This design was run with modified .lib files in place of the original ASAP7 PDK's. Gate delays, capacitances and power were changed (see the excerpt below), so these are not the results of the original ASAP7. The PDK's .lef, .gds and wire RC files are unchanged.

### config.mk
export PLATFORM = asap7
export DESIGN_NAME = branch_predict_ctrl
export DESIGN_NICKNAME = d
export VERILOG_FILES = /design/src/rtl/branch_predict_ctrl.sv
export SDC_FILE = /design/constraint.sdc
export NUM_CORES = 1
export LEC_CHECK = 0
export ABC_CLOCK_PERIOD_IN_PS = 720
export BC_NLDM_LIB_FILES = /design/modified/asap7sc7p5t_AO_RVT_FF_nldm_211120.lib /design/modified/asap7sc7p5t_INVBUF_RVT_FF_nldm_220122.lib /design/modified/asap7sc7p5t_OA_RVT_FF_nldm_211120.lib /design/modified/asap7sc7p5t_SIMPLE_RVT_FF_nldm_211120.lib /design/modified/asap7sc7p5t_SEQ_RVT_FF_nldm_220123.lib
export BUFFER_PORTS_ARGS = -buffer_cell BUFx3_ASAP7_75t_R
export CORE_MARGIN = 1
export CORE_UTILIZATION = 57
export CORNER = BC
export DETAILED_ROUTE_END_ITERATION = 10
export PLACE_DENSITY_LB_ADDON = 0.15
export SKIP_LAST_GASP = 1
export SYNTH_ARGS = -nofsm -noshare
export SYNTH_HDL_FRONTEND = slang
export SYNTH_SLANG_ARGS = --single-unit
### constraint.sdc
# times in ps, capacitances in fF
create_clock -name clk -period 720 [get_ports clk]
set_input_delay 72 -clock clk [delete_from_list [all_inputs] [get_ports clk]]
set_output_delay 72 -clock clk [all_outputs]
set_load 5 [all_outputs]
### src/rtl/branch_predict_ctrl.sv
// rtl/branch_predict_ctrl.sv - 2-bit counter branch predictor with mispredict redirect/flush sequencing
// Optional BP_STATS_EN builds saturating resolved-branch and mispredict counters.
module branch_predict_ctrl #(
  parameter int XLEN         = 32,
  parameter int IDX_BITS     = 4,
  parameter int FLUSH_CYCLES = 2
) (
  input  logic            clk,
  input  logic            rst_n,
  input  logic            if_valid,
  input  logic            if_is_branch,
  input  logic [XLEN-1:0] if_pc,
  output logic            pred_taken,
  input  logic            ex_valid,
  input  logic            ex_is_branch,
  input  logic [XLEN-1:0] ex_pc,
  input  logic            ex_pred_taken,
  input  logic            ex_taken,
  input  logic [XLEN-1:0] ex_target,
  output logic            redirect,
  output logic [XLEN-1:0] redirect_pc,
  output logic            flush_if_id,
  output logic            flush_id_ex,
  output logic            busy,
  output logic [15:0]     stat_branches,
  output logic [15:0]     stat_mispredicts
);

  localparam int ENTRIES = 1 << IDX_BITS;

  typedef enum logic {IDLE, FLUSH} state_t;

  state_t            state_q, state_d;
  logic [2:0]        cnt_q, cnt_d;
  logic              redirect_q, redirect_d;
  logic [XLEN-1:0]   redirect_pc_q, redirect_pc_d;
  logic              flush_q, flush_d;
  logic [1:0]        tbl_q [ENTRIES];
  logic [1:0]        tbl_d [ENTRIES];

  logic [IDX_BITS-1:0] if_idx;
  logic [IDX_BITS-1:0] ex_idx;
  logic                resolve;
  logic                mispredict;
  logic                unused_if_pc;

  assign if_idx       = if_pc[IDX_BITS+1:2];
  assign ex_idx       = ex_pc[IDX_BITS+1:2];
  assign unused_if_pc = ^{if_pc[XLEN-1:IDX_BITS+2], if_pc[1:0]};

  // Wrong-path instructions arriving during FLUSH must not train or count.
  assign resolve    = (state_q == IDLE) & ex_valid & ex_is_branch;
  assign mispredict = resolve & (ex_pred_taken != ex_taken);

  assign pred_taken = if_valid & if_is_branch & tbl_q[if_idx][1];

  always_comb begin
    tbl_d = tbl_q;
    if (resolve) begin
      if (ex_taken && tbl_q[ex_idx] != 2'b11) begin
        tbl_d[ex_idx] = tbl_q[ex_idx] + 2'd1;
      end else if (!ex_taken && tbl_q[ex_idx] != 2'b00) begin
        tbl_d[ex_idx] = tbl_q[ex_idx] - 2'd1;
      end
    end
  end

  always_comb begin
    state_d       = state_q;
    cnt_d         = cnt_q;
    redirect_d    = 1'b0;
    redirect_pc_d = redirect_pc_q;
    flush_d       = flush_q;
    case (state_q)
      IDLE: begin
        if (mispredict) begin
          state_d       = FLUSH;
          redirect_d    = 1'b1;
          redirect_pc_d = ex_taken ? ex_target : ex_pc + XLEN'(4);
          flush_d       = 1'b1;
          cnt_d         = 3'(FLUSH_CYCLES - 1);
        end
      end
      FLUSH: begin
        if (cnt_q == 3'd0) begin
          state_d = IDLE;
          flush_d = 1'b0;
        end else begin
          cnt_d = cnt_q - 3'd1;
        end
      end
      default: state_d = IDLE;
    endcase
  end

  always_ff @(posedge clk) begin
    if (!rst_n) begin
      state_q       <= IDLE;
      cnt_q         <= 3'd0;
      redirect_q    <= 1'b0;
      redirect_pc_q <= '0;
      flush_q       <= 1'b0;
      for (int i = 0; i < ENTRIES; i++) begin
        tbl_q[i] <= 2'b01;
      end
    end else begin
      state_q       <= state_d;
      cnt_q         <= cnt_d;
      redirect_q    <= redirect_d;
      redirect_pc_q <= redirect_pc_d;
      flush_q       <= flush_d;
      tbl_q         <= tbl_d;
    end
  end

  assign redirect    = redirect_q;
  assign redirect_pc = redirect_pc_q;
  assign flush_if_id = flush_q;
  assign flush_id_ex = flush_q;
  assign busy        = (state_q == FLUSH);

`ifdef BP_STATS_EN
  logic [15:0] stat_br_q, stat_br_d;
  logic [15:0] stat_mp_q, stat_mp_d;

  always_comb begin
    stat_br_d = stat_br_q;
    stat_mp_d = stat_mp_q;
    if (resolve && stat_br_q != 16'hFFFF) stat_br_d = stat_br_q + 16'd1;
    if (mispredict && stat_mp_q != 16'hFFFF) stat_mp_d = stat_mp_q + 16'd1;
  end

  always_ff @(posedge clk) begin
    if (!rst_n) begin
      stat_br_q <= 16'h0000;
      stat_mp_q <= 16'h0000;
    end else begin
      stat_br_q <= stat_br_d;
      stat_mp_q <= stat_mp_d;
    end
  end

  assign stat_branches    = stat_br_q;
  assign stat_mispredicts = stat_mp_q;
`else
  assign stat_branches    = 16'h0000;
  assign stat_mispredicts = 16'h0000;
`endif

endmodule

### asap7_excerpts/config.mk
# Some lines of asap7/config.mk
# A value set with ?= is a default, which the design's own settings replace.
export DONT_USE_CELLS          = *x1p*_ASAP7* *xp*_ASAP7*
export DONT_USE_CELLS          += SDF* ICG*
export PLACE_DENSITY ?= 0.60
export MIN_ROUTING_LAYER       ?= M2
export MIN_CLK_ROUTING_LAYER   ?= M4
export MAX_ROUTING_LAYER       ?= M7
### asap7_excerpts/tech.lef
# Some lines of asap7/lef/asap7_tech_1x_201209.lef
LAYER M2
  TYPE ROUTING ;
  DIRECTION HORIZONTAL ;
  WIDTH 0.018 ;
  PITCH 0.045 0.036 ;
END M2
LAYER M3
  TYPE ROUTING ;
  DIRECTION VERTICAL ;
  PITCH 0.036 ;
  WIDTH 0.018 ;
END M3
LAYER M4
  TYPE ROUTING ;
  DIRECTION HORIZONTAL ;
  PITCH 0.048 ;
  WIDTH 0.024 ;
END M4
LAYER M5
  TYPE ROUTING ;
  DIRECTION VERTICAL ;
  PITCH 0.048 ;
  WIDTH 0.024 ;
END M5
LAYER M6
  TYPE ROUTING ;
  DIRECTION HORIZONTAL ;
  PITCH 0.064 ;
  WIDTH 0.032 ;
END M6
LAYER M7
  TYPE ROUTING ;
  DIRECTION VERTICAL ;
  PITCH 0.064 ;
  WIDTH 0.032 ;
  TYPE ROUTING ;
  DIRECTION VERTICAL ;
END M7
# Some lines of asap7/lef/asap7sc7p5t_28_R_1x_220121a.lef
SITE asap7sc7p5t
  CLASS CORE ;
  SIZE 0.054 BY 0.270 ;
END asap7sc7p5t
### asap7_excerpts/setRC.tcl
# Some lines of asap7/setRC.tcl
# kohm/um and fF/um, for estimates until the routed wires are extracted.
set_layer_rc -layer M2 -resistance 4.62311E-02 -capacitance 1.84542E-01
set_layer_rc -layer M3 -resistance 3.63251E-02 -capacitance 1.53955E-01
set_layer_rc -layer M4 -resistance 2.03083E-02 -capacitance 1.89434E-01
set_layer_rc -layer M5 -resistance 1.93005E-02 -capacitance 1.71593E-01
set_layer_rc -layer M6 -resistance 1.18619E-02 -capacitance 1.76146E-01
set_layer_rc -layer M7 -resistance 1.25311E-02 -capacitance 1.47030E-01
set_wire_rc -signal -resistance 3.23151E-02 -capacitance 1.73323E-01
set_wire_rc -clock -resistance 5.13971E-02 -capacitance 1.44549E-01
### asap7_excerpts/modified/cells.lib
/* modified .lib: these are not the original PDK's values */
/* Excerpt of the modified library that the flow read. It holds, for a selection of cell families,
   the type with the most total area after synthesis of the first run. It also covers part of the
   worst setup path after synthesis of the first run. Some of that path's arcs have their delay
   table, with only the index points near the path's slews and loads. Of an arc's conditions, only
   those that set its delay on the path are kept. Further tables are examples, with their first few
   index points only. All files have the units and conditions of the first. Other cells, attributes
   and tables are omitted. */
/* /design/modified/asap7sc7p5t_AO_RVT_FF_nldm_211120.lib (modified) */
library (asap7sc7p5t_AO_RVT_FF_nldm_211120) {
  delay_model : table_lookup;
  capacitive_load_unit (1,ff);
  leakage_power_unit : "1pW";
  time_unit : "1ps";
  voltage_unit : "1V";
  nom_voltage : 0.77;
  lu_table_template (delay_template_7x7_x1) {
    variable_1 : input_net_transition;
    variable_2 : total_output_net_capacitance;
  }
  cell (AO21x1_ASAP7_75t_R) {
    area : 0.08748;
    leakage_power () {
      value : 143.526;
    }
    pin (Y) {
      direction : output;
      function : "(A1 * A2) + (B)";
    }
    pin (A1) {
      direction : input;
      capacitance : 0.589008;
    }
    pin (A2) {
      direction : input;
      capacitance : 0.602464;
    }
    pin (B) {
      direction : input;
      capacitance : 0.60274;
    }
  }
  cell (AO21x2_ASAP7_75t_R) {
    area : 0.10206;
    pin (Y) {
      direction : output;
      function : "(A1 * A2) + (B)";
      timing () {
        related_pin : "A1";
        timing_sense : positive_unate;
        timing_type : combinational;
        cell_fall (delay_template_7x7_x1) {
          index_1 ("5, 10");
          index_2 ("1.44, 2.88");
          values ( \
            "23.0527, 26.3402", \
            "24.9052, 28.1875" \
          );
        }
      }
    }
    pin (A1) {
      direction : input;
      capacitance : 0.588653;
    }
    pin (A2) {
      direction : input;
      capacitance : 0.60378;
    }
    pin (B) {
      direction : input;
      capacitance : 0.60402;
    }
  }
}
/* /design/modified/asap7sc7p5t_INVBUF_RVT_FF_nldm_220122.lib (modified) */
library (asap7sc7p5t_INVBUF_RVT_FF_nldm_211120) {
  lu_table_template (delay_template_7x7_x1) {
    variable_1 : input_net_transition;
    variable_2 : total_output_net_capacitance;
  }
  power_lut_template (power_template_7x7_x1) {
    variable_1 : input_transition_time;
    variable_2 : total_output_net_capacitance;
  }
  cell (BUFx12f_ASAP7_75t_R) {
    area : 0.26244;
    pin (Y) {
      direction : output;
      function : "A";
      timing () {
        related_pin : "A";
        timing_sense : positive_unate;
        timing_type : combinational;
        cell_rise (delay_template_7x7_x1) {
          index_1 ("10, 20, 40");
          index_2 ("5.76, 11.52");
          values ( \
            "21.9287, 24.9899", \
            "26.0342, 29.1307", \
            "31.6607, 34.8087" \
          );
        }
      }
    }
    pin (A) {
      direction : input;
      capacitance : 2.23751;
    }
  }
  cell (BUFx2_ASAP7_75t_R) {
    area : 0.0729;
    leakage_power () {
      value : 102.635;
    }
    pin (Y) {
      direction : output;
      function : "A";
      internal_power () {
        related_pin : "A";
        rise_power (power_template_7x7_x1) {
          index_1 ("5, 10");
          index_2 ("1.44, 2.88");
          values ( \
            "0.245585, 0.256792", \
            "0.238234, 0.247992" \
          );
        }
      }
    }
    pin (A) {
      direction : input;
      capacitance : 0.496256;
    }
  }
  cell (INVx1_ASAP7_75t_R) {
    area : 0.04374;
    leakage_power () {
      value : 37.5086;
    }
    pin (Y) {
      direction : output;
      function : "!A";
      timing () {
        related_pin : "A";
        timing_sense : negative_unate;
        timing_type : combinational;
        cell_rise (delay_template_7x7_x1) {
          index_1 ("5, 10");
          index_2 ("0.72, 1.44");
          values ( \
            "8.13393, 11.2268", \
            "10.4487, 13.8604" \
          );
        }
      }
    }
    pin (A) {
      direction : input;
      capacitance : 0.492276;
    }
  }
}
/* /design/modified/asap7sc7p5t_OA_RVT_FF_nldm_211120.lib (modified) */
library (asap7sc7p5t_OA_RVT_FF_nldm_211120) {
  lu_table_template (delay_template_7x7_x1) {
    variable_1 : input_net_transition;
    variable_2 : total_output_net_capacitance;
  }
  power_lut_template (power_template_7x7_x1) {
    variable_1 : input_transition_time;
    variable_2 : total_output_net_capacitance;
  }
  cell (OA211x2_ASAP7_75t_R) {
    area : 0.11664;
    leakage_power () {
      value : 158.213;
    }
    pin (Y) {
      direction : output;
      function : "(A1 * B * C) + (A2 * B * C)";
      internal_power () {
        related_pin : "C";
        when : "(!A1 * A2 * B)";
        rise_power (power_template_7x7_x1) {
          index_1 ("5, 10, 20");
          index_2 ("1.44, 2.88, 5.76");
          values ( \
            "0.239452, 0.245712, 0.255347", \
            "0.237232, 0.24328, 0.252997", \
            "0.234476, 0.239585, 0.242565" \
          );
        }
      }
    }
    pin (A1) {
      direction : input;
      capacitance : 0.530343;
    }
    pin (A2) {
      direction : input;
      capacitance : 0.559011;
    }
    pin (B) {
      direction : input;
      capacitance : 0.428277;
    }
    pin (C) {
      direction : input;
      capacitance : 0.438316;
    }
  }
  cell (OA33x2_ASAP7_75t_R) {
    area : 0.1458;
    pin (Y) {
      direction : output;
      function : "(A1 * B1) + (A1 * B2) + (A1 * B3) + (A2 * B1) + (A2 * B2) + (A2 * B3) + (A3 * B1) + (A3 * B2) + (A3 * B3)";
      timing () {
        related_pin : "A2";
        timing_sense : positive_unate;
        timing_type : combinational;
        when : "(!A1 * !A3 * B1 * B2 * B3)";
        cell_fall (delay_template_7x7_x1) {
          index_1 ("10, 20");
          index_2 ("1.44, 2.88, 5.76");
          values ( \
            "34.3558, 37.8229, 43.3482", \
            "36.9041, 40.3837, 45.9246" \
          );
        }
      }
    }
    pin (A1) {
      direction : input;
      capacitance : 0.56696;
    }
    pin (A2) {
      direction : input;
      capacitance : 0.538419;
    }
    pin (A3) {
      direction : input;
      capacitance : 0.601271;
    }
    pin (B1) {
      direction : input;
      capacitance : 0.60058;
    }
    pin (B2) {
      direction : input;
      capacitance : 0.581544;
    }
    pin (B3) {
      direction : input;
      capacitance : 0.635906;
    }
  }
}
/* /design/modified/asap7sc7p5t_SIMPLE_RVT_FF_nldm_211120.lib (modified) */
library (asap7sc7p5t_SIMPLE_RVT_FF_nldm_250407) {
  lu_table_template (delay_template_7x7) {
    variable_1 : input_net_transition;
    variable_2 : total_output_net_capacitance;
  }
  cell (AND2x2_ASAP7_75t_R) {
    area : 0.08748;
    pin (Y) {
      direction : output;
      function : "(A * B)";
      timing () {
        related_pin : "A";
        timing_sense : positive_unate;
        timing_type : combinational;
        cell_fall (delay_template_7x7) {
          index_1 ("5, 10, 20");
          index_2 ("1.44, 2.88, 5.76");
          values ( \
            "15.3805, 17.7269, 21.7155", \
            "17.1494, 19.4959, 23.4893", \
            "20.6083, 22.956, 26.9537" \
          );
        }
      }
    }
    pin (A) {
      direction : input;
      capacitance : 0.565527;
    }
    pin (B) {
      direction : input;
      capacitance : 0.577011;
    }
  }
  cell (AND3x1_ASAP7_75t_R) {
    area : 0.08748;
    cell_leakage_power : 66.4168;
    leakage_power () {
      value : 66.4168;
    }
    pin (Y) {
      direction : output;
      function : "(A * B * C)";
    }
    pin (A) {
      direction : input;
      capacitance : 0.653322;
    }
    pin (B) {
      direction : input;
      capacitance : 0.612447;
    }
    pin (C) {
      direction : input;
      capacitance : 0.645417;
    }
  }
  cell (NAND2x1_ASAP7_75t_R) {
    area : 0.08748;
    cell_leakage_power : 126.329;
    leakage_power () {
      value : 126.329;
    }
    pin (Y) {
      direction : output;
      function : "(!A) + (!B)";
      timing () {
        related_pin : "B";
        timing_sense : negative_unate;
        timing_type : combinational;
        cell_fall (delay_template_7x7) {
          index_1 ("10, 20");
          index_2 ("0.72, 1.44, 2.88");
          values ( \
            "11.497, 14.8867, 20.4728", \
            "13.924, 18.4235, 25.574" \
          );
        }
      }
    }
    pin (A) {
      direction : input;
      capacitance : 0.906343;
    }
    pin (B) {
      direction : input;
      capacitance : 0.907662;
    }
  }
  cell (NOR2x1_ASAP7_75t_R) {
    area : 0.08748;
    cell_leakage_power : 77.0665;
    leakage_power () {
      value : 77.0665;
    }
    pin (Y) {
      direction : output;
      function : "(!A * !B)";
      timing () {
        related_pin : "A";
        timing_sense : negative_unate;
        timing_type : combinational;
        cell_rise (delay_template_7x7) {
          index_1 ("10, 20, 40");
          index_2 ("0.72, 1.44, 2.88");
          values ( \
            "8.09743, 10.0696, 13.8263", \
            "9.68593, 12.0373, 16.2116", \
            "11.8207, 14.7139, 19.708" \
          );
        }
      }
    }
    pin (A) {
      direction : input;
      capacitance : 1.01318;
    }
    pin (B) {
      direction : input;
      capacitance : 1.0269;
    }
  }
  cell (OR3x1_ASAP7_75t_R) {
    area : 0.08748;
    cell_leakage_power : 61.1576;
    leakage_power () {
      value : 61.1576;
    }
    pin (Y) {
      direction : output;
      function : "(A) + (B) + (C)";
      timing () {
        related_pin : "A";
        timing_sense : positive_unate;
        timing_type : combinational;
        cell_rise (delay_template_7x7) {
          index_1 ("5, 10, 20");
          index_2 ("0.72, 1.44");
          values ( \
            "10.9841, 13.2727", \
            "12.5314, 14.8229", \
            "14.645, 16.9695" \
          );
        }
      }
    }
    pin (A) {
      direction : input;
      capacitance : 0.549104;
    }
    pin (B) {
      direction : input;
      capacitance : 0.515077;
    }
    pin (C) {
      direction : input;
      capacitance : 0.542865;
    }
  }
  cell (TIELOx1_ASAP7_75t_R) {
    area : 0.04374;
    cell_leakage_power : 1.20633;
    leakage_power () {
      value : 1.20633;
    }
    pin (L) {
      direction : output;
      function : "0";
    }
  }
  cell (XNOR2x2_ASAP7_75t_R) {
    area : 0.16038;
    cell_leakage_power : 202.218;
    leakage_power () {
      value : 202.218;
    }
    pin (Y) {
      direction : output;
      function : "(A * B) + (!A * !B)";
      timing () {
        related_pin : "A";
        timing_sense : non_unate;
        timing_type : combinational;
        cell_rise (delay_template_7x7) {
          index_1 ("5, 10, 20");
          index_2 ("1.44, 2.88, 5.76");
          values ( \
            "20.3206, 22.5426, 26.532", \
            "21.4529, 23.6802, 27.6656", \
            "23.4346, 25.6591, 29.6548" \
          );
        }
      }
    }
    pin (A) {
      direction : input;
      capacitance : 0.865792;
    }
    pin (B) {
      direction : input;
      capacitance : 0.811472;
    }
  }
}
/* /design/modified/asap7sc7p5t_SEQ_RVT_FF_nldm_220123.lib (modified) */
library (asap7sc7p5t_SEQ_RVT_FF_nldm_220123) {
  lu_table_template (delay_template_7x7) {
    variable_1 : input_net_transition;
    variable_2 : total_output_net_capacitance;
  }
  power_lut_template (passive_power_template_7x1) {
    variable_1 : input_transition_time;
  }
  cell (DFFHQNx1_ASAP7_75t_R) {
    area : 0.2916;
    leakage_power () {
      value : 229.061;
    }
    pin (QN) {
      direction : output;
      function : "IQN";
      timing () {
        related_pin : "CLK";
        timing_sense : non_unate;
        timing_type : rising_edge;
        cell_rise (delay_template_7x7) {
          index_1 ("5, 10");
          index_2 ("0.72, 1.44");
          values ( \
            "36.7928, 40.424", \
            "38.5073, 42.095" \
          );
        }
      }
    }
    pin (CLK) {
      direction : input;
      capacitance : 0.51157;
      internal_power () {
        when : "(!D * !QN)";
        fall_power (passive_power_template_7x1) {
          index_1 ("5, 10, 20");
          values ( \
            "1.29199, 1.28156, 1.27228" \
          );
        }
      }
    }
    pin (D) {
      direction : input;
      capacitance : 0.608923;
    }
    ff (IQN,IQNN) {
      clocked_on : "CLK";
      next_state : "!D";
    }
  }
}
The following results are with the modified .lib, not the original.
== Word-level counts from Yosys, hierarchy flattened ==
Cells that the tools add are included.
Word-level totals
  register bits: 70
  input bits: 104
  output and inout port bits: 69
  logic and storage cells: 76
Operators by class
  add/subtract/negate cells: 4
  magnitude comparators: 3
  equal/unequal tests: 5
  multiplexer cells: 22
  bitwise logic cells: 9
  reduce and logical (&&, ||, !) cells: 12
Operators with widths (count)
  $mux W32: 3
  $bwmux W32: 2
  $add A32 B3 Y32 const B: 1
  $bmux W2 S4: 2
  $ge A5 B5 Y1 const B: 2
  $mux W2: 5
  $not A4 Y5: 2
  $demux W2 S4: 1
  $reduce_and A2 Y1: 4
  $mux W3: 2
  $ne A2 B2 Y1 const B: 3
  $pmux W3 S2: 1
  $and A1 B1 Y1: 5
  $lt A5 B1 Y1 const B: 1
  $mux W1: 4
  $pmux W1 S2: 2
  $reduce_bool A2 Y1: 2
  $logic_and A1 B1 Y1: 3
  $logic_not A3 Y1: 1
  $sub A3 B1 Y3 const B: 1
  $add A2 B1 Y2 const B: 1
  $ne A2 B1 Y1 const B: 1
  $not A1 Y1: 2
  $reduce_or A2 Y1: 1
  other kinds (3): 3

== Longest topological paths before layout ==
Gate-level depths: netlist of the first run.
  depth in word-level cells: 8
  depth in mapped cells: 11
  gate-level depth less buffers: 7

== Least setup slack after synthesis of the first run ==
OpenSTA, ideal clock, no wires.
  path kind: input to register
  from: input ex_pc[3]
  to: register tbl_q[11] in the netlist's numbering
  arrival time: 337.7 ps
  required time: 703.4 ps
  path slack: 365.7 ps
  stages on the path: 11
  path buffers: 4
  cells stage by stage: BUFx6f BUFx12f NAND2x1 OA211x2 OA33x2 AND2x2 AO21x2 BUFx12f BUFx3 NOR2x1 AO21x2
Between the ends
  longest elaborated chain between the ends: 8
  elaborated cells on any way between the ends: 21
  those cells by class: 2 x add/sub; 2 x order compare; 1 x eq/ne; 9 x mux; 1 x bitwise; 6 x reduce/logical
RTL lines
  start, declared: line 16  | input logic [XLEN-1:0] ex_pc,
  $not A4 Y5 (implied by the code) (*)
  $bmux W2 S4, or another cell as far along
  $mux W2 (implied by the code) / $logic_and A1 B1 Y1 (equally long branches)
  $mux W2 (on tied branches)
  $sub A2 B1 Y2, or another cell as far along: line 63  | tbl_d[ex_idx] = tbl_q[ex_idx] - 2'd1;
  $bwmux W32, or another cell as far along: line 63
  $mux W32 / $reduce_bool A2 Y1 (equally long branches)
  $mux W32 / $reduce_and A2 Y1 (equally long branches)
  end signal, assigned: line 112  | tbl_q <= tbl_d;
  end, declared: line 38  | logic [1:0] tbl_q [ENTRIES];
Mark *: on every way between the ends. The rest lies on a longest branch, timed or not. The select of a mux whose other input is x is not followed.
A chain may end at the register's enable or synchronous reset.

== Final worst setup path of the first run ==
  from: input ex_pc[2]
  to: register tbl_q[13] in the netlist's numbering
The elaborated chain is that of the path after synthesis.

== The excerpt's cells in the synthesized netlist of the first run ==
Instances and area
  DFFHQNx1: count 70, area 20.412 µm²
  OA211x2: count 61, area 7.115 µm²
  BUFx2: count 63, area 4.593 µm²
  NAND2x1: count 52, area 4.549 µm²
  AO21x1: count 49, area 4.287 µm²
  INVx1: count 72, area 3.149 µm²
  AND3x1: count 35, area 3.062 µm²
  NOR2x1: count 21, area 1.837 µm²
  OR3x1: count 21, area 1.837 µm²
  XNOR2x2: count 11, area 1.764 µm²
  AND2x2: count 19, area 1.662 µm²
  BUFx12f: count 4, area 1.050 µm²
  AO21x2: count 10, area 1.021 µm²
  OA33x2: count 4, area 0.583 µm²
  TIELOx1: count 1, area 0.044 µm²
  other types (17): count 108, area 13.282 µm²
  all cells: count 601, area 70.246 µm²

== Cell delays on the worst setup path before layout of the first run ==
OpenSTA, ideal clock, no wires.
Start of the path
  path kind: input to register
  arrival at the input port: 72.0 ps
Arc by arc
  BUFx6f: arc A -> Y, edge in and out rise -> rise, input slew 0.0 ps, output load 5.38 fF, arc delay 18.3 ps
  BUFx12f: arc A -> Y, edge in and out rise -> rise, input slew 14.4 ps, output load 9.06 fF, arc delay 25.5 ps
  NAND2x1: arc B -> Y, edge in and out rise -> fall, input slew 15.0 ps, output load 0.42 fF, arc delay 11.1 ps
  OA211x2: arc B -> Y, edge in and out fall -> fall, input slew 13.3 ps, output load 0.54 fF, arc delay 30.1 ps
  OA33x2: arc A2 -> Y, edge in and out fall -> fall, input slew 10.4 ps, output load 2.36 fF, arc delay 36.7 ps
  AND2x2: arc A -> Y, edge in and out fall -> fall, input slew 16.8 ps, output load 1.96 fF, arc delay 20.3 ps
  AO21x2: arc A1 -> Y, edge in and out fall -> fall, input slew 9.0 ps, output load 2.23 fF, arc delay 26.3 ps
  BUFx12f: arc A -> Y, edge in and out fall -> fall, input slew 13.6 ps, output load 10.58 fF, arc delay 27.1 ps
  BUFx3: arc A -> Y, edge in and out fall -> fall, input slew 14.9 ps, output load 10.14 fF, arc delay 38.4 ps
  NOR2x1: arc A -> Y, edge in and out fall -> rise, input slew 32.7 ps, output load 0.60 fF, arc delay 10.6 ps
  AO21x2: arc A2 -> Y, edge in and out rise -> rise, input slew 14.0 ps, output load 0.61 fF, arc delay 21.4 ps
End of the path
  arrival time: 337.7 ps
  required time: 703.4 ps
  path slack: 365.7 ps

The following results are with the modified .lib, not the original.
==> qor.yml, run 1 <==
global_route:
  grt_pass1_vias: 5335
  grt_max_degree: 65
  grtUsageTotal_pct: 11.0
  grt_pass1_wl_um: 2420
  gr-total-overflow: 0
setup_path:
  crit_type: "primary input to flop"
  path_cells: "BUFx3 -> INVx1 -> OA211x2 -> OA33x2 -> AND2x2 -> AO21x2 -> OA211x2 -> AO21x2"
  cp-start-kind: "primary input"
  r2r_cells: 7
  cp_data_required_time_ps: 798
  reg2reg_to: "tbl_q[13]$_SDFFE_PN0P_"
  slowest_delay_ps: 107
  critical_path.endpoint_type: "flop"
  r2r_start: "tbl_q[18]$_SDFFE_PN1P_"
  cp_max_fo: 64
  cp_slowest_cell: "AO21x2"
  ff2ff_setup_slack_ps: 338
  cp.arrival_ps: 486
synth:
  synth.most_common_cell: "INVx1"
  synthAdderAreaFrac_pct: 0
  syn_area_um2: 70.2
  syn_inst: 601
  syn_avg_cell_area_um2: 0.117
  async_flop_share_pct: 0
  ys.warnings.count: 1
  synth_top_area_share_pct: 29.1
  ys_ff_latch: 70
  post-synth-top-area-cell: "DFFHQNx1"
  yosysSeqAreaShare_pct: 29.1
  synth_compound_area_share_pct: 30.0
  synthXorXnorAreaFrac_pct: 5.04
  synth_comb_area_leader: "compound AO/OA/AOI/OAI gates"
  ys_types: 32
  ys_top_cells_by_count: "INVx1, DFFHQNx1, BUFx2, OA211x2, NAND2x1"
  netlist_top_cells_area: "DFFHQNx1, OA211x2, BUFx2, NAND2x1, AO21x1"
  synth-simple-area-share_pct: 21.6
  yosys_most_used_dff: "DFFHQNx1"
outcome:
  status: "finished, final reports clean"
power:
  internal_power_uw: 359
  power.density_mw_per_mm2: 5880
  swShare_pct: 22.1
  power_frac_clock_pct: 19.9
  power.leakage_uw: 0.0727
  power_frac_seq_pct: 59.0
  p_sw_uw: 102
  vdd_drop_max_mv: 2.67
  power_frac_comb_pct: 21.1
timing:
  fin_hold_ws_ps: 24.9
  clock.fmax_ghz: 2.45
  tightest_slew_ps: 283
  max_slew_margin_pct: 11.5
  fin_ws_ps: 312
  skew_ps: 3.79
  finalMaxSlewViolations: 0
  period_share_pct: 56.7
  timing.final.crit_period_ps: 408
  hold_viol: 0
  setup_viol: 0
  rsz0062_at_grt: "no"
  fin_tns_setup_ps: 0
clock_network:
  cts_buffers: 9
  cts.reportedPaths.clkPinSlew_ps: 26
  hold_buffers: 0
  clk_latency_ps: 79
  cts_tree: "done"
  clockBufferDepth: 2
  cts.repair.resized: 0
  cts_max_level: 3
  postCtsSetupBuffers: 0
  clock_sinks: 70
  clock-root-buffer: "BUFx4"
die:
  die_area_um2: 172
  die_w_um: 13.1
  rows: 40
  io_pins: 173
  core_um2: 120
  die_y_um: 13.1
  floorplan.initialDensity_pct: 58.8
layout:
  final.fill_count: 691
  n_antenna_cell: 0
  syn_to_final_growth_pct: 11.6
  fin_nets: 785
  stdcell_count: 765
  drive_gt1_share_pct: 40.1
  fin_area_um2: 78.4
min_path:
  whs_path_depth: 3
  hp-start: "ex_pc[31]"
  hp-class: "primary input to flop"
  min_to: "redirect_pc[31]$_SDFFE_PN0P_"
placement:
  dp_slack_ps: 235
  dp.cells: 750
  io_buffer_count: 112
  gp_routability_congestion: 0.567
  postPlaceCellArea_um2: 77.1
  hpwl_um: 1120
flow_run:
  max-cap-violations: 0
routing:
  routed_wl_um: 1500
  drtIter0Drc: 146
  drt_pre_antenna_iters: 4
  via_count: 5447
  via_per_inst: 7.12
  wl_per_cell_um: 1.96
  drcViolationCount: 0
  ant_nets: 0
==> state kept, by name, summed over array words and instances (netlist names) <==
| register | flops |
|---|---|
| redirect_pc | 32 |
| tbl_q | 32 |
| cnt_q | 3 |
| busy | 1 |
| flush_id_ex | 1 |
| redirect | 1 |
==> power groups by stage <==
stage	combinational, uW	clock [uW]	sequential [uW]
2_1_floorplan	84.5	0	282
3_3_place_gp	96.5	0	283
3_5_place_dp	97.2	0	283
4_1_cts	97.4	92.3	272
5_1_grt	101	97.9	273
6_report	97.5	91.6	272
==> logic make-up (layout without fill, tap and decap cells) <==
family / Yosys count / after routing
DFF: 70 / 70
other: 1 / 32
buffers and inverters: 148 / 201
and+or+nand+nor: 170 / 170
AOI/OAI and AO/OA: 190 / 190
xor gates and xnor gates: 22 / 22
==> per-layer routing <==
layer  GRT usage, %  vias to the layer above  share of wire (%)  wire length [um]
M1                -                     2162                  -                 -
M5             4.55                        2                5.7                85
M7                0                        -                  0                 0
M6                0                        0                  0                 0
M3             20.8                      364                 46               695
M4             5.95                       88                 14               206
M2             23.1                     2831                 34               515
==> critical path: cells and delay by family <==
family | cells | cell delay [ps]
compound gates | 5 | 289
buf+inv | 2 | 83
simple gates | 1 | 21
==> per-stage QoR <==
stage | utilization (%) | power (uW)
after detailed placement | 64.5 | 380
after floorplan | - | 367
after global routing | 65.6 | 472
after global placement | 64.5 | 379
final | 65.6 | 461
after CTS | 65.6 | 462
==> layout make-up <==
cell class	count	area [um^2]	share of cell area [%]
Sequential cell	70	20.4	26.0
Multi-Input combinational cell	382	39.8	50.8
Timing Repair Buffer	114	9.97	12.7
Clock buffer	11	1.12	1.43
Tap cell	80	2.33	2.97
Inverter	72	3.15	4.02
Clock inverter	4	0.233	0.297
Tie cell	32	1.40	1.78
==> placed cells by master, fill, tap and decap left out <==
| master | netlist | routed |
|---|---|---|
| AOI211x1 | 6 | 6 |
| OAI21x1 | 22 | 22 |
| AND3x1 | 35 | 35 |
| BUFx4 | 0 | 11 |
| BUFx3 | 2 | 114 |
| AO221x1 | 4 | 4 |
| INVx2 | 0 | 4 |
| AND4x1 | 7 | 7 |
| NAND3x1 | 1 | 1 |
| OR3x1 | 21 | 21 |
| AO22x1 | 1 | 1 |
| OR2x2 | 9 | 9 |
| AOI221x1 | 2 | 2 |
| AND5x1 | 5 | 5 |
| NOR2x1 | 21 | 21 |
| AO21x1 | 49 | 49 |
| NAND2x1 | 52 | 52 |
| TIELOx1 | 1 | 32 |
| OA33x2 | 4 | 4 |
| AO21x2 | 10 | 10 |
| AOI21x1 | 3 | 3 |
| XOR2x2 | 10 | 10 |
| OAI22x1 | 1 | 1 |
| INVx1 | 72 | 72 |
| AO32x1 | 5 | 5 |
| OA21x2 | 22 | 22 |
| XNOR2x2 | 11 | 11 |
| AND2x2 | 19 | 19 |
| DFFHQNx1 | 70 | 70 |
| OA211x2 | 61 | 61 |
| XOR2x1 | 1 | 1 |
==> worst max path at each step <==
stage / cells after the start / to / slack (ps) / from
floorplan: 11 / tbl_q[11]$_SDFFE_PN0P_ / 366 / ex_pc[3]
global placement: 8 / tbl_q[13]$_SDFFE_PN0P_ / 236 / ex_pc[2]
detailed placement: 8 / tbl_q[13]$_SDFFE_PN0P_ / 235 / ex_pc[2]
CTS: 8 / tbl_q[13]$_SDFFE_PN0P_ / 326 / ex_pc[2]
global route: 8 / tbl_q[19]$_SDFFE_PN0P_ / 309 / ex_pc[2]
finish: 8 / tbl_q[13]$_SDFFE_PN0P_ / 312 / ex_pc[2]
(Power assumes the default switching activity.)
==> run 2: changes to the inputs <==
--- a/config.mk
+++ b/config.mk
@@ -5,11 +5,11 @@
 export SDC_FILE = /design/constraint.sdc
 export NUM_CORES = 1
 export LEC_CHECK = 0
-export ABC_CLOCK_PERIOD_IN_PS = 720
+export ABC_CLOCK_PERIOD_IN_PS = 380
 export BC_NLDM_LIB_FILES = /design/modified/asap7sc7p5t_AO_RVT_FF_nldm_211120.lib /design/modified/asap7sc7p5t_INVBUF_RVT_FF_nldm_220122.lib /design/modified/asap7sc7p5t_OA_RVT_FF_nldm_211120.lib /design/modified/asap7sc7p5t_SIMPLE_RVT_FF_nldm_211120.lib /design/modified/asap7sc7p5t_SEQ_RVT_FF_nldm_220123.lib
 export BUFFER_PORTS_ARGS = -buffer_cell BUFx3_ASAP7_75t_R
 export CORE_MARGIN = 1
-export CORE_UTILIZATION = 57
+export CORE_UTILIZATION = 53
 export CORNER = BC
 export DETAILED_ROUTE_END_ITERATION = 10
 export PLACE_DENSITY_LB_ADDON = 0.15
==> constraint.sdc (replaced) <==
# times in ps, capacitances in fF
create_clock -name clk -period 380 [get_ports clk]
set_input_delay 38 -clock clk [delete_from_list [all_inputs] [get_ports clk]]
set_output_delay 38 -clock clk [all_outputs]
set_load 5 [all_outputs]
The following results are with the modified .lib, not the original.
==> qor.yml, run 2 (synthesized netlist as in run 1, its figures left out) <==
outcome:
  status: "finished, final reports clean"
layout:
  seqCellArea_um2: 20.4  # unchanged
  stdcell_count: 803  # +5.0%
  final_cell_mix: "BUFx3, INVx1, DFFHQNx1"
  drive_gt1_share_pct: 43.1  # +3.0 points
  syn_to_final_growth_pct: 16.1
  fin_nets: 818  # +4.2%
  post-route-util_pct: 62.8  # -2.8 points
  final_common_cell: "BUFx3"
  n_antenna_cell: 0  # unchanged
  multi_input_area_um2: 39.9  # +0.15%
  final.fill_count: 740  # +7.1%
clock_network:
  postCtsSetupBuffers: 0  # unchanged
  cts.reportedPaths.clkPinSlew_ps: 27  # about the same
  hold_buffers: 13  # +13
  clk_latency_ps: 79  # about the same
  cts_max_level: 3  # unchanged
  clockBufferDepth: 2  # unchanged
  cts.repair.resized: 0  # unchanged
  clock_sinks: 70  # unchanged
  cts_buffers: 9  # unchanged
  clock-root-buffer: "BUFx4"
  cts_tree: "done"
timing:
  fin_ws_ps: 54.3  # -258 ps
  skew_ps: 3.82  # +0.0242 ps
  clock.fmax_ghz: 3.07
  hold_viol: 0  # unchanged
  tightest_slew_ps: 151  # -132 ps
  timing.final.crit_period_ps: 326
  period_share_pct: 85.7
  max_slew_margin_pct: 52.9  # +41 points
  setup_viol: 0  # unchanged
  fin_tns_setup_ps: 0  # unchanged
  finalMaxSlewViolations: 0  # unchanged
  rsz0062_at_grt: "no"
die:
  die_area_um2: 183  # +6.4%
  io_pins: 173  # unchanged
  floorplan.initialDensity_pct: 54.1  # -4.6 points
  core_um2: 130  # +8.6%
  rows: 42  # +5.0%
  die_w_um: 13.5  # +3.1%
  die_y_um: 13.5  # +3.1%
routing:
  wl_per_cell_um: 1.98  # +0.85%
  ant_nets: 0  # unchanged
  via_per_inst: 7.08  # -0.59%
  via_count: 5684  # +4.4%
  drt_pre_antenna_iters: 4  # unchanged
  drcViolationCount: 0  # unchanged
  drtIter0Drc: 123  # -16%
  routed_wl_um: 1590  # +5.9%
setup_path:
  cp-start-kind: "flop"
  crit_type: "flop to output port"
  path_common_cell: "OA211x2"
  r2r_start: "busy$_SDFF_PN0_"
  slowest_delay_ps: 53  # -53 ps
  cp_max_fo: 3  # -95%
  critical_path.endpoint_type: "output port"
  crit_path_start: "tbl_q[25]$_SDFFE_PN0P_"
  cp_num_buf_inv: 1  # -1
  path_cells: "NAND2x1 -> OA211x2 -> OR3x1 -> OA211x2 -> OA211x2 -> BUFx3"
  cp_data_required_time_ps: 342  # -456 ps
  crit_family: "compound AO/OA/AOI/OAI gates"
  cp_slowest_cell: "DFFHQNx1"
  cp.arrival_ps: 288  # -198 ps
min_path:
  hp-start: "ex_target[10]"
  hp-class: "primary input to flop"
power:
  power.leakage_uw: 0.0754  # +3.7%
  vdd_drop_max_mv: 3.55  # +33%
  power.density_mw_per_mm2: 11100  # +89%
  power_uw: 906  # +96%
placement:
  dp.cells: 763  # +1.7%
  gp_routability_congestion: 0.575  # +1.5%
  dp_slack_ps: 10.5  # -224 ps
  hpwl_um: 1190  # +6.3%
  io_buffer_count: 112  # unchanged
global_route:
  gr-total-overflow: 0  # unchanged
  grt_pass1_vias: 5337  # +0.037%
  grt_pass1_wl_um: 2470  # +2.4%
  grtUsageTotal_pct: 10.5  # -0.46 points
  grt_max_degree: 56  # -14%
flow_run:
  max-cap-violations: 0  # unchanged
-- run 2: cell count changes in the layout (fill, tap and decap cells not counted) --
cell	change
BUFx2	+24
BUFx3	+6
INVx2	-4
BUFx6f	+3
INVx3	+2
BUFx4	+1
INVx4	+1
INVx6	+1
NAND2x1	-1
NAND2x2	+1
-- run 2: area by class of cell --
| class | count | share of cell area, % |
|---|---|---|
| well taps | 84 | 3.00 |
| multi-input cells | 382 | 48.9 |
| repair buffers | 147 | 15.6 |
| clock buffers | 12 | 1.50 |
| inverters | 72 | 3.86 |
| tie cells | 32 | 1.72 |
| clock inverters | 4 | 0.429 |
| flip-flops and latches | 70 | 25.0 |
-- run 2: path summary, 6_finish.rpt --
path	to	slack, ps	cells after the start
hold reg to reg	redirect_pc[10]$_SDFFE_PN0P_	49	1
hold / removal	redirect_pc[10]$_SDFFE_PN0P_	1	4
setup reg to reg	redirect_pc[30]$_SDFFE_PN0P_	71	5
setup / recovery	pred_taken	54	6
-- run 2: per-layer routing --
metal	up-vias	GRT usage (%)	wire length [um]
M1	2228	-	-
M4	86	4.04	185
M5	0	3.79	89
M7	-	0	0
M6	0	0	0
M2	2957	24.5	603
M3	413	19.5	712
-- run 2: stage by stage --
| stage | hold slack, ps | cell area [um^2] |
|---|---|---|
| final | 1.42 | 81.5 |
| after detailed placement | 46.4 | 78.2 |
| after floorplan | 44.7 | 71.6 |
| after CTS | 0.0990 | 80.7 |
| after global routing | 0.192 | 81.5 |
| after global placement | 46.7 | 78.2 |
-- run 2: power breakdown --
part / internal [uW] / switching [uW]
Clock: 94.0 / 101
Sequential: 512 / 3.76
Combinational: 96.0 / 99.2
-- run 2: worst min-delay path, delay by kind of cell --
kind            cells  cell delay (ps)
compound gates      2               30
simple gates        1               11
buf+inv             1               16
==> run 3: changes to the inputs <==
--- a/config.mk
+++ b/config.mk
@@ -5,11 +5,12 @@
 export SDC_FILE = /design/constraint.sdc
 export NUM_CORES = 1
 export LEC_CHECK = 0
-export ABC_CLOCK_PERIOD_IN_PS = 380
+export ABC_CLOCK_PERIOD_IN_PS = 275
 export BC_NLDM_LIB_FILES = /design/modified/asap7sc7p5t_AO_RVT_FF_nldm_211120.lib /design/modified/asap7sc7p5t_INVBUF_RVT_FF_nldm_220122.lib /design/modified/asap7sc7p5t_OA_RVT_FF_nldm_211120.lib /design/modified/asap7sc7p5t_SIMPLE_RVT_FF_nldm_211120.lib /design/modified/asap7sc7p5t_SEQ_RVT_FF_nldm_220123.lib
 export BUFFER_PORTS_ARGS = -buffer_cell BUFx3_ASAP7_75t_R
+export CORE_ASPECT_RATIO = 0.7
 export CORE_MARGIN = 1
-export CORE_UTILIZATION = 53
+export CORE_UTILIZATION = 48
 export CORNER = BC
 export DETAILED_ROUTE_END_ITERATION = 10
 export PLACE_DENSITY_LB_ADDON = 0.15
==> constraint.sdc (replaced) <==
# times in ps, capacitances in fF
create_clock -name clk -period 275 [get_ports clk]
set_input_delay 27.5 -clock clk [delete_from_list [all_inputs] [get_ports clk]]
set_output_delay 27.5 -clock clk [all_outputs]
set_load 5 [all_outputs]
The following results are with the modified .lib, not the original.
==> qor.yml, run 3 (synthesized netlist as in run 1, its figures left out) <==
outcome:
  status: "finished, violations left"
  violations: "negative setup slack"
clock_network:
  cts_tree: "done"
  cts_max_level: 3  # unchanged
  clock-root-buffer: "BUFx4"
  clock_sinks: 70  # unchanged
  clk_latency_ps: 82  # +2 ps
  cts.reportedPaths.clkPinSlew_ps: 31  # +4 ps
  clockBufferDepth: 2  # unchanged
  cts_buffers: 9  # unchanged
setup_path:
  cp_data_required_time_ps: 248  # -95 ps
  crit_type: "flop to output port"
  cp_max_fo: 2  # -1
  r2r_cells: 9  # +4
  cp.arrival_ps: 301  # +13 ps
  cp-start-kind: "flop"
  critical_path.endpoint_type: "output port"
layout:
  drive_gt1_share_pct: 49.2  # +6.1 points
  fin_nets: 896  # +9.5%
  final_cell_mix: "BUFx3, INVx1, DFFHQNx1"
  final_common_cell: "BUFx3"
  syn_to_final_growth_pct: 27.1
  n_antenna_cell: 0  # unchanged
  fin_area_um2: 89.3  # +9.5%
timing:
  skew_ps: 4.85  # +1.04 ps
  clock.fmax_ghz: 3.05
  fin_tns_setup_ps: -625  # -625 ps
  rsz0062_at_grt: "yes"
  finalMaxSlewViolations: 0  # unchanged
  tightest_slew_ps: 85.6  # -65.2 ps
  setup_viol: 33  # +33
  timing.final.crit_period_ps: 328
  period_share_pct: 119
  hold_viol: 0  # unchanged
  max_slew_margin_pct: 73.2  # +20 points
  fin_ws_ps: -53.3  # -108 ps
placement:
  postPlaceCellArea_um2: 81.3  # +4.0%
  hpwl_um: 1330  # +12%
  io_buffer_count: 112  # unchanged
  gp_routability_congestion: 0.596  # +3.7%
flow_run:
  max-cap-violations: 0  # unchanged
die:
  die_y_um: 12.1  # -10%
  die_w_um: 16.5  # +22%
  core_um2: 144  # +11%
  io_pins: 173  # unchanged
  rows: 37  # -12%
  floorplan.initialDensity_pct: 48.8  # -5.3 points
  die_area_um2: 200  # +9.3%
power:
  swShare_pct: 23.6  # +1.1 points
  power.leakage_uw: 0.0841  # +11%
  power.density_mw_per_mm2: 14600  # +32%
  vdd_drop_max_mv: 5.13  # +45%
  power_frac_clock_pct: 21.3  # -0.2 points
  power_frac_seq_pct: 54.5  # -2.4 points
  p_sw_uw: 309  # +51%
  internal_power_uw: 998  # +42%
  power_frac_comb_pct: 24.2  # +2.7 points
global_route:
  grt_max_degree: 29  # -48%
  grt_pass1_wl_um: 2810  # +14%
  grt_pass1_vias: 5767  # +8.1%
  grtUsageTotal_pct: 11.0  # +0.49 points
  gr-total-overflow: 0  # unchanged
routing:
  drt_pre_antenna_iters: 4  # unchanged
  drtIter0Drc: 219  # +78%
  drcViolationCount: 0  # unchanged
  via_per_inst: 7.08  # about the same
  routed_wl_um: 1810  # +14%
  wl_per_cell_um: 2.08  # +5.1%
  via_count: 6168  # +8.5%
  ant_nets: 0  # unchanged
min_path:
  whs_path_depth: 4  # unchanged
  hp-class: "primary input to flop"
==> run 3: through the flow <==
stage / instances / power, uW / util, % / setup WS, ps / hold WS (ps)
floorplan: 632 / 965 / - / -28.7 / 44.7
global placement: 786 / 1010 / 56.5 / -40.4 / 46.5
detailed placement: 786 / 1020 / 56.5 / -45.6 / 45.9
CTS: 868 / 1310 / 61.9 / -55.0 / 0.326
global route: 871 / 1340 / 62.0 / -64.0 / 0.177
finish: 871 / 1310 / 62.0 / -53.3 / 5.22
==> run 3: final timing paths <==
kind                                                     end  slack (ps)                        start
worst min-delay path            redirect_pc[30]$_SDFFE_PN0P_           5                ex_target[30]
worst max register to register        tbl_q[10]$_SDFFE_PN1P_         -23       tbl_q[25]$_SDFFE_PN0P_
worst min register to register   redirect_pc[2]$_SDFFE_PN0P_          48  redirect_pc[2]$_SDFFE_PN0P_
worst max-delay path                              pred_taken         -53       tbl_q[25]$_SDFFE_PN0P_
==> run 3: power groups by stage <==
stage / logic [uW] / registers [uW] / clock network (uW)
floorplan: 225 / 739 / 0
global placement: 274 / 740 / 0
detailed placement: 275 / 740 / 0
CTS: 314 / 713 / 282
global route: 327 / 714 / 296
finish: 316 / 713 / 278
==> run 3: layout make-up <==
type                    instances  area [um^2]
clock buffers                   9        0.919
clock inverters                 7         1.14
fillers                       788         54.8
inverters                      72         3.16
multi-input cells             383         40.2
flip-flops and latches         70         20.4
well taps                      74         2.16
tie cells                      32         1.40
repair buffers                224         19.9
==> run 3: timing repair <==
| item | 4_1_cts | 5_1_grt |
|---|---|---|
| setup buffers | 4 | 2 |
| hold buffers | 56 | 4 |
| gates cloned | 7 | 1 |
| setup endpoints to repair | 33 | 33 |
| resized for setup | 21 | 9 |
| pin swaps | 31 | 15 |
| endpoints found under the hold margin | 32 | 4 |
==> run 3: worst max-delay path, cell delays in order (launching register included) <==
cell,delay (ps)
DFFHQNx1,47
BUFx3,26
NAND2x1,12
OA211x2,32
OR3x1,22
OA211x2,28
OA211x2,26
BUFx6f,25
==> run 3: per-layer routing <==
| metal | wire length, um | track usage, % | up-vias |
|---|---|---|---|
| M1 | - | - | 2386 |
| M2 | 729 | 27.6 | 3229 |
| M3 | 751 | 18.4 | 464 |
| M4 | 241 | 4.64 | 89 |
| M5 | 91 | 4.15 | 0 |
| M6 | 0 | 0 | 0 |
| M7 | 0 | 0 | - |
